### src/rtl/if_stage.sv
// Instruction-fetch stage: owns the PC, drives the instruction memory address and
// loads the IF/ID pipeline register, applying stall, branch/jump redirect and reset.
module if_stage #(
  parameter logic [31:0] RESET_PC = 32'h0000_0000,
  parameter logic [31:0] NOP_INST = 32'h0000_0000
) (
  input  logic        Clk,
  input  logic        Reset,
  input  logic [31:0] Inst,
  input  logic        Stall,
  input  logic [1:0]  PCSrc,
  output logic [31:0] Addr,
  output logic [31:0] ID_Inst,
  output logic [31:0] ID_PC4,
  output logic        ID_Valid,
  output logic [31:0] FetchCount
);

  logic [31:0] pc_q, pc_d;
  logic [31:0] id_inst_q, id_inst_d;
  logic [31:0] id_pc4_q, id_pc4_d;
  logic        id_valid_q, id_valid_d;
  logic [31:0] fetch_cnt_q, fetch_cnt_d;

  logic [31:0] if_pc4;
  logic [31:0] br_target;
  logic [31:0] j_target;
  logic        take_branch;
  logic        take_jump;
  logic        redirect;

  assign if_pc4    = pc_q + 32'd4;
  assign br_target = id_pc4_q + {{14{id_inst_q[15]}}, id_inst_q[15:0], 2'b00};
  assign j_target  = {id_pc4_q[31:28], id_inst_q[25:0], 2'b00};

  // A bubble in ID has no branch to resolve, so PCSrc is ignored while it is there.
  assign take_branch = id_valid_q && (PCSrc == 2'b01);
  assign take_jump   = id_valid_q && (PCSrc == 2'b10);
  assign redirect    = take_branch || take_jump;

  always_comb begin
    pc_d        = pc_q;
    id_inst_d   = id_inst_q;
    id_pc4_d    = id_pc4_q;
    id_valid_d  = id_valid_q;
    fetch_cnt_d = fetch_cnt_q;
    if (!Stall) begin
      if (redirect) begin
        pc_d       = take_branch ? br_target : j_target;
        id_inst_d  = NOP_INST;
        id_pc4_d   = 32'd0;
        id_valid_d = 1'b0;
      end else begin
        pc_d        = if_pc4;
        id_inst_d   = Inst;
        id_pc4_d    = if_pc4;
        id_valid_d  = 1'b1;
        fetch_cnt_d = fetch_cnt_q + 32'd1;
      end
    end
  end

  always_ff @(posedge Clk) begin
    if (Reset) begin
      pc_q        <= RESET_PC;
      id_inst_q   <= NOP_INST;
      id_pc4_q    <= 32'd0;
      id_valid_q  <= 1'b0;
      fetch_cnt_q <= 32'd0;
    end else begin
      pc_q        <= pc_d;
      id_inst_q   <= id_inst_d;
      id_pc4_q    <= id_pc4_d;
      id_valid_q  <= id_valid_d;
      fetch_cnt_q <= fetch_cnt_d;
    end
  end

  assign Addr       = pc_q;
  assign ID_Inst    = id_inst_q;
  assign ID_PC4     = id_pc4_q;
  assign ID_Valid   = id_valid_q;
  assign FetchCount = fetch_cnt_q;

endmodule
### config.mk
export PLATFORM = ihp-sg13g2
export DESIGN_NAME = if_stage
export DESIGN_NICKNAME = d
export VERILOG_FILES = /design/src/rtl/if_stage.sv
export SDC_FILE = /design/constraint.sdc
export NUM_CORES = 1
export LEC_CHECK = 0
export BUFFER_PORTS_ARGS = -buffer_cell sg13g2_buf_2
export CAP_MARGIN = 20
export CORE_AREA = 18 18 177 180
export DETAILED_ROUTE_END_ITERATION = 12
export DIE_AREA = 0 0 195 198
export GPL_TIMING_DRIVEN = 0
export PLACE_DENSITY = 0.95
export SETUP_SLACK_MARGIN = 0.2
export SYNTH_ARGS = -nofsm -noshare
export SYNTH_HDL_FRONTEND = slang
export SYNTH_SLANG_ARGS = --single-unit
### constraint.sdc
create_clock -name Clk -period 4.45 [get_ports Clk]
set_input_delay 0.445 -clock Clk [delete_from_list [all_inputs] [get_ports Clk]]
set_output_delay 0.445 -clock Clk [all_outputs]
set_load 0.02 [all_outputs]
==> impl_metrics.yaml, run 1 <==
cells_and_area:
  n_antenna_cell: 0
  fin_util: 0.784
  areaGrowthSynthToFinish_pct: 28.0
  multi_input_area_um2: 7860
  area.sequential_um2: 6320
  drive_gt1_frac: 0.183
  nets: 1491
  nFillCells: 1021
setup_path:
  path_max_fanout: 8
  cp.required_ns: 4.69
  worstSetupPathType: "flop to flop"
  setup.worst_path.start_class: "flop"
  end_kind: "flop"
  cp.arrival_ns: 2.53
power:
  powerDensity_nw_per_um2: 176
  leakagePower_nw: 488
  fin_total_pwr_w: 0.00346
  peakVddDrop_uv: 2710
die:
  ioPinCount: 166
  core_um2: 25100
  fp.dieW_um: 195
  die_area_um2: 38600
  n_tap_cell: 0
  rows: 42
  die-height_um: 198
  start_util: 0.613
timing:
  min_period_ns: 2.29
  finalClockSkew_ns: 0.0199
  relSlewSlack: 0.825
  rsz0062_at_grt: "false"
  tightest_slew_ns: 0.439
  final.setup.worst_slack_ns: 2.16
  drv_slew: 0
  drv_fanout: 1
  post-route-period-util: 0.514
  fin_hold_ws_ns: 0.311
  setup_viol: 0
  fmax_mhz: 437
  finalHoldViolCount: 0
  fin_tns_setup_ns: 0
synthesis:
  synth_ff_type: "dfrbpq_1"
  syn_area_per_cell_um2: 14.6
  synth_seq_cells: 129
  synth_area_leader_cell: "dfrbpq_1"
  syn_inst: 1058
  synth_top_area_share: 0.410
  synth_warnings: 1
  yosysUniqueCellTypes: 39
  syn_area_um2: 15400
  synth_most_common_cell: "nor2_1"
  seq_area_frac_synth: 0.410
  synth_area_leaders: "dfrbpq_1, nor2_1, xnor2_1, a22oi_1, a21oi_1"
  synth_commonest_cells: "nor2_1, dfrbpq_1, nand2_1"
detailed_routing:
  drc_errors: 0
  drt_iter0_drc: 1044
  drt-vias-per-instance: 6.67
  via_count: 9690
  wl_um: 46700
  antenna_left: 0
  wl_per_cell_um: 32.2
  drt_pre_antenna_iters: 5
cts:
  clock_latency_ns: 0.38
  cts_made_buffers: 49
  clk_pin_slew_worst_paths_ns: 0.03
  htreeDepth: 5
  cts_setup_buffers: 0
  cts_root_buf: "buf_8"
  cts_tree: "built"
  cts_resized: 0
  cts_hold_buffers: 0
  clock_sinks: 129
  cts.path.max_buffers: 3
global_routing:
  antenna_found_initial: 0
  grt_pass1_vias: 9156
  grt_max_degree: 17
  grt_overflow_total: 0
  gr-usage-all-layers: 0.160
  grt_pass1_wl_um: 69400
place:
  portBuffers: 163
  dp_hpwl_um: 34800
  dp_slack_ns: 2.18
  place_congestion: 0.555
flow_run:
  max-cap-violations: 0
outcome:
  violations: "fanout limit"
  status: "finished with violations"
worst_hold_path:
  hold_path_class: "input port to flop"
## state kept, by name, indices dropped and copies added (netlist names)
signal / count
ID_Inst: 32
ID_Valid: 1
FetchCount: 32
Addr: 32
ID_PC4: 32
## path summary, 6_finish.rpt
kind	from	endpoint	slack, ns	cells after the start
worst max-delay path	Addr[2]$_SDFFE_PP0N_	Addr[31]$_SDFFE_PP0N_	2.16	12
worst min-delay path	Reset	Addr[10]$_SDFFE_PP0N_	0.31	3
worst max register to register	Addr[2]$_SDFFE_PP0N_	Addr[31]$_SDFFE_PP0N_	2.16	12
worst min register to register	ID_Inst[31]$_SDFFE_PP0N_	ID_Inst[31]$_SDFFE_PP0N_	0.33	2
## routing by layer
layer   GRT usage  vias up  wire [um]
Metal1          -     4393          -
Metal2      0.394     4355      20800
Metal3      0.226      886      18600
Metal4     0.0429       56       6830
Metal5    0.00214        -        536
## cell type report
type | count | share of cell area
inverter | 32 | 0.00883
buffer | 109 | 0.0532
clock inverter | 1 | 0.000276
multi-input combinational | 787 | 0.399
timing repair buffer | 217 | 0.0949
tie | 129 | 0.0475
sequential | 129 | 0.321
clock buffer | 49 | 0.0763
## report_power, final
| group | total (W) | internal [W] | switching, W |
|---|---|---|---|
| Sequential | 0.00164 | 0.00162 | 0.0000272 |
| Clock | 0.00153 | 0.00107 | 0.000461 |
| Combinational | 0.000292 | 0.000103 | 0.000189 |
## worst max-delay path: stages, from the launching register on
cell      delay (ns)
dfrbpq_1        0.20
buf_8           0.08
buf_1           0.16
nand4_1         0.24
nor4_2          0.38
nand4_1         0.38
or2_1           0.18
buf_4           0.09
nor3_2          0.09
xnor2_1         0.09
a21oi_2         0.09
nand2b_1        0.08
nand4_1         0.11
## cell usage in the layout (no fill, tap or decap), types with 14 or more instances in the layout
master    instances
o21ai_1          59
or2_1            17
a21oi_1          66
nand3_1          23
a22oi_1          61
nor2b_1          46
nand2_1          81
buf_2           173
dfrbpq_1        129
a221oi_1         23
xor2_1           28
nor2_1          150
buf_16           16
buf_4            15
buf_8            41
and4_1           14
inv_1            33
tiehi           129
buf_1           130
xnor2_1          61
and2_1           27
nand4_1          18
nor3_1           39
## per-stage QoR
step                area (um^2)  std cells
floorplan                 16300       1186
global placement          17800       1349
detailed placement        18200       1403
CTS                       19700       1453
global route              19700       1453
finish                    19700       1453
## cells by family after synthesis
family / Yosys count / share of synthesized area
buffers and inverters: 141 / 0.0794
xor gates and xnor gates: 89 / 0.0839
and+or+nand+nor: 471 / 0.271
DFF: 129 / 0.410
other: 1 / 0.000471
AOI/OAI and AO/OA: 223 / 0.150
muxes: 4 / 0.00495
(Power assumes the default switching activity.)
==> inputs of run 2 (changes only) <==
- CORE_AREA: 18 18 177 180 -> 18 18 192 195
- DIE_AREA: 0 0 195 198 -> 0 0 210 213
- PLACE_DENSITY: 0.95 -> 0.86
- clock period: 4.45 -> 1.95 ns (I/O delays scaled with it)
==> run 2 against run 1 <==
The flow still finishes with violations (fanout limit). Hold slack lost 0.25 ns. Sequential share of layout area shrank 2.2 points. Sequential cell count unchanged.
==> impl_metrics.yaml, run 2 (same netlist as run 1, synthesis figures left out) <==
detailed_routing:
  drt_pre_antenna_iters: 5
  drc_errors: 0
  antenna_left: 0
  via_count: 9806
  wl_per_cell_um: 30.1
  drt-vias-per-instance: 6.25
  wl_um: 47200
  drt_iter0_drc: 855
worst_hold_path:
  hold_path_class: "input port to flop"
  worstHoldStart: "Inst[24]"
cells_and_area:
  nets: 1603
  final_cell_mix: "buf_2, buf_1, nor2_1"
  n_antenna_cell: 0
  instances_no_fill: 1568
  final_area_um2: 21300
  areaGrowthSynthToFinish_pct: 38.0
  drive_gt1_frac: 0.253
  final_common_cell: "buf_2"
timing:
  tightest_slew_ns: 0.328
  drv_fanout: 1
  drv_slew: 0
  min_period_ns: 1.91
  post-route-period-util: 0.977
  relSlewSlack: 0.869
  fin_tns_setup_ns: 0
  fmax_mhz: 525
  fin_hold_ws_ns: 0.0645
  finalClockSkew_ns: 0.0143
  rsz0062_at_grt: "true"
  setup_viol: 0
  finalHoldViolCount: 0
outcome:
  violations: "fanout limit"
  status: "finished with violations"
cts:
  clk_pin_slew_worst_paths_ns: 0.02
  htreeDepth: 5
  cts_root_buf: "buf_8"
  cts.path.max_buffers: 3
  cts_tree: "built"
  clock_latency_ns: 0.38
  cts_hold_buffers: 0
  cts_made_buffers: 49
  clock_sinks: 129
die:
  rows: 46
  fp.dieW_um: 210
  die_area_um2: 44700
  start_util: 0.510
  core_um2: 30200
  die-height_um: 213
  ioPinCount: 166
  n_tap_cell: 0
power:
  peakVddDrop_uv: 7450
  leakagePower_nw: 720
  powerDensity_nw_per_um2: 374
setup_path:
  reg2reg_from: "Addr[2]$_SDFFE_PP0N_"
  cp.required_ns: 2.20
  setup.worst_path.start_class: "flop"
  path_max_fanout: 6
  worstSetupPathType: "flop to flop"
  cp.arrival_ns: 2.15
  end_kind: "flop"
  timing.critical_path.from: "Addr[2]$_SDFFE_PP0N_"
global_routing:
  grt_overflow_total: 0
  grt_pass1_vias: 9275
  grt_pass1_wl_um: 67500
  grt_max_degree: 17
  gr-usage-all-layers: 0.135
  antenna_found_initial: 0
place:
  dp_hpwl_um: 34800
  postPlaceCellArea_um2: 18300
  portBuffers: 163
  place_congestion: 0.563
  placedCellCount: 1403
flow_run:
  max-cap-violations: 0
==> run 2: cell types whose count changed in the layout (fill, tap and decap cells not counted), sizes merged <==
cell and delta:
buf +115
==> run 2: repair_timing <==
action,4_1_cts,5_1_grt
setup endpoints to repair,51,79
resized for setup,41,86
endpoints found under the hold margin,0,0
pin swaps,33,57
setup buffers,56,56
==> run 2: final timing paths <==
check | end | slack, ns | cells after the start
max | Addr[24]$_SDFFE_PP0N_ | 0.04 | 14
min | ID_Inst[24]$_SDFFE_PP0N_ | 0.06 | 4
max reg2reg | Addr[24]$_SDFFE_PP0N_ | 0.04 | 14
min reg2reg | ID_Inst[26]$_SDFFE_PP0N_ | 0.33 | 2
==> run 2: power by group <==
group          switching, W  internal [W]
logic              0.000451      0.000273
clock network       0.00102       0.00245
registers         0.0000574       0.00370
total               0.00153       0.00642
==> run 2: worst max-delay path: stages (launching register included) <==
cell and delay (ns):
dfrbpq_2 0.19, buf_8 0.08, buf_16 0.07, buf_1 0.07
and4_1 0.16, buf_8 0.09, nand4_1 0.12, buf_4 0.13
nor4_2 0.21, buf_2 0.17, nand2_2 0.07, xor2_1 0.14
o21ai_1 0.11, nor4_2 0.13, nor3_1 0.06
==> run 2: per-layer routing <==
layer,vias to the layer above,GRT usage,wire length (um)
Metal4,41,0.0379,6590
Metal5,-,0.00324,560
Metal3,792,0.200,19200
Metal1,4625,-,-
Metal2,4348,0.318,20900
==> run 2: cell type report <==
class | count | area, um^2
tie | 129 | 936
fill | 1393 | 8960
clock buffer | 52 | 1530
timing repair buffer | 329 | 2840
multi-input combinational | 787 | 8150
buffer | 109 | 1270
sequential | 129 | 6350
inverter | 32 | 174
clock inverter | 1 | 5.44
==> run 2: per-stage QoR <==
stage,power (W),utilization,setup slack [ns]
3_5_place_dp,0.00442,0.606,-0.344
4_1_cts,0.00789,0.678,0.0986
3_3_place_gp,0.00436,0.593,-0.127
2_1_floorplan,0.00415,-,0.140
5_1_grt,0.00817,0.704,-0.00806
6_report,0.00795,0.704,0.0446
==> inputs of run 3 (changes only) <==
- ABC_AREA: unset -> 1
- CORE_AREA: 18 18 192 195 -> 18 18 183 186
- DIE_AREA: 0 0 210 213 -> 0 0 201 204
==> run 3 against run 2 <==
Non-clock buffer count increased by 190. Sequential share of layout area down 1.1 points. Design area up 3.8%. Worst setup slack got worse by 1.7 ns. First-iteration DRC count increased by 62%. Sequential cell count unchanged. Clock power increased by 2%. Hold slack got worse by 0.046 ns. Critical endpoint is now FetchCount[4]$_SDFFE_PP0P_. Global-route usage rose by 2.4 points. Clock-buffer cell count is 1 higher. Synthesized cell count down 9.5%. The flow finishes with violations (fanout limit, setup timing). Die area shrank 8.3%.
==> impl_metrics.yaml, run 3 <==
place:
  placedCellCount: 1291
  place_congestion: 0.540
  portBuffers: 163
  dp_hpwl_um: 29100
  postPlaceCellArea_um2: 16500
power:
  peakVddDrop_uv: 8870
  leakagePower_nw: 549
  powerDensity_nw_per_um2: 367
synthesis:
  synth_commonest_cells: "nor2_1, dfrbpq_1, inv_1"
  synth_warnings: 1
  synth_top_area_share: 0.462
  synth_area_leaders: "dfrbpq_1, nor2_1, a21oi_1, nand2_1, inv_1"
  yosysUniqueCellTypes: 33
  synth_seq_cells: 129
  seq_area_frac_synth: 0.462
  synth_ff_type: "dfrbpq_1"
  synth_most_common_cell: "nor2_1"
  syn_inst: 957
  syn_area_um2: 13700
  syn_area_per_cell_um2: 14.3
  synth_area_leader_cell: "dfrbpq_1"
detailed_routing:
  drt_iter0_drc: 1388
  via_count: 10800
  drt_pre_antenna_iters: 5
  wl_per_cell_um: 32.6
  drt-vias-per-instance: 6.28
  drc_errors: 0
  wl_um: 56100
  antenna_left: 0
cts:
  clock_latency_ns: 0.38
  cts_made_buffers: 49
  htreeDepth: 5
  cts_root_buf: "buf_8"
  cts.path.max_buffers: 3
  cts_tree: "built"
  clk_pin_slew_worst_paths_ns: 0.03
  clock_sinks: 129
cells_and_area:
  areaGrowthSynthToFinish_pct: 61.2
  final_area_um2: 22100
  nFillCells: 958
  n_antenna_cell: 0
  final_cell_mix: "buf_1, buf_2, tiehi"
  instances_no_fill: 1721
  final_common_cell: "buf_1"
  nets: 1755
  drive_gt1_frac: 0.324
die:
  start_util: 0.500
  core_um2: 27400
  die_area_um2: 41000
  fp.dieW_um: 201
  n_tap_cell: 0
  rows: 44
  die-height_um: 204
  ioPinCount: 166
timing:
  final.setup.worst_slack_ns: -1.69
  fmax_mhz: 275
  setup_viol: 77
  drv_slew: 0
  finalHoldViolCount: 0
  finalClockSkew_ns: 0.0125
  post-route-period-util: 1.87
  tightest_slew_ns: 0.417
  min_period_ns: 3.64
  relSlewSlack: 0.834
  drv_fanout: 1
  rsz0062_at_grt: "true"
global_routing:
  grt_pass1_wl_um: 73000
  gr-usage-all-layers: 0.159
  grt_max_degree: 17
  grt_pass1_vias: 9473
  grt_overflow_total: 0
  antenna_found_initial: 0
outcome:
  violations: "fanout limit, setup timing"
  status: "finished with violations"
setup_path:
  worstSetupPathType: "flop to flop"
  setup.worst_path.start_class: "flop"
  cpPeakStageDelay_ns: 0.21
  crit_slowest_cell: "dfrbpq_2"
  end_kind: "flop"
  cp.required_ns: 2.20
  path_max_fanout: 4
  cpMostUsedCell: "buf_1"
  worstPathBufferInverterCount: 36
  cp.arrival_ns: 3.89
  critPathTopFamily: "buffers and inverters"
flow_run:
  max-cap-violations: 0
worst_hold_path:
  hold_path_class: "input port to flop"
run 3: through the flow:
stage	worst slack [ns]	power, W	setup TNS (ns)	hold WS, ns	util
3_5_place_dp	-1.88	0.00442	-52.37	0.310	0.604
4_1_cts	-0.976	0.00793	-37.19	0.000109	0.768
6_report	-1.69	0.00810	-72.66	0.0181	0.806
3_3_place_gp	-1.04	0.00438	-22.23	0.304	0.592
5_1_grt	-1.82	0.00828	-82.49	-0.00314	0.806
2_1_floorplan	-0.713	0.00417	-11.54	0.318	-
run 3: path summary, 6_finish.rpt:
kind | startpoint | slack (ns) | cells after the start | endpoint
worst max-delay path | ID_Valid$_SDFFE_PP0N_ | -1.69 | 42 | FetchCount[4]$_SDFFE_PP0P_
worst min-delay path | Inst[0] | 0.02 | 3 | ID_Inst[0]$_SDFFE_PP0N_
worst max register to register | ID_Valid$_SDFFE_PP0N_ | -1.69 | 42 | FetchCount[4]$_SDFFE_PP0P_
worst min register to register | FetchCount[2]$_SDFFE_PP0P_ | 0.33 | 2 | FetchCount[2]$_SDFFE_PP0P_
run 3: timing repair:
item / CTS / global route
hold endpoints to repair: 5 / 1
endpoints found under the setup margin: 117 / 115
resized for setup: 103 / 171
pin swaps: 65 / 66
setup buffers: 328 / 42
hold buffers: 5 / 1
run 3: logic make-up after synthesis:
family,share of synthesized area
AND/OR/NAND/NOR,0.242
AO/OA/AOI/OAI,0.166
buffers and inverters,0.0902
flip-flops,0.462
XOR/XNOR,0.0393
other,0.000530
run 3: area by class of cell:
cell class	instances	area, um^2	area share
buffer	46	599	0.0271
clock buffer	53	1530	0.0695
clock inverter	1	5.44	0.000247
inverter	117	715	0.0324
multi-input combinational	664	6790	0.308
sequential	129	6350	0.288
tie	129	936	0.0424
timing repair buffer	582	5130	0.233
run 3: worst register-to-register path: cells and delay by family, from the launching register on:
family	cells	stage delay [ns]
and+or+nand+nor	6	0.50
buffers and inverters	36	2.74
DFF	1	0.21
run 3: routing by layer:
| metal | global-route usage | wire length, um | vias up |
|---|---|---|---|
| Metal3 | 0.209 | 19900 | 1261 |
| Metal5 | 0 | 255 | - |
| Metal1 | - | - | 4658 |
| Metal2 | 0.404 | 24800 | 4842 |
| Metal4 | 0.0476 | 11200 | 44 |
run 3: where the power goes:
part | total, W | switching, W | internal [W]
clock network | 0.00354 | 0.00109 | 0.00245
logic | 0.000773 | 0.000501 | 0.000272
registers | 0.00379 | 0.0000770 | 0.00371
total | 0.00810 | 0.00166 | 0.00644
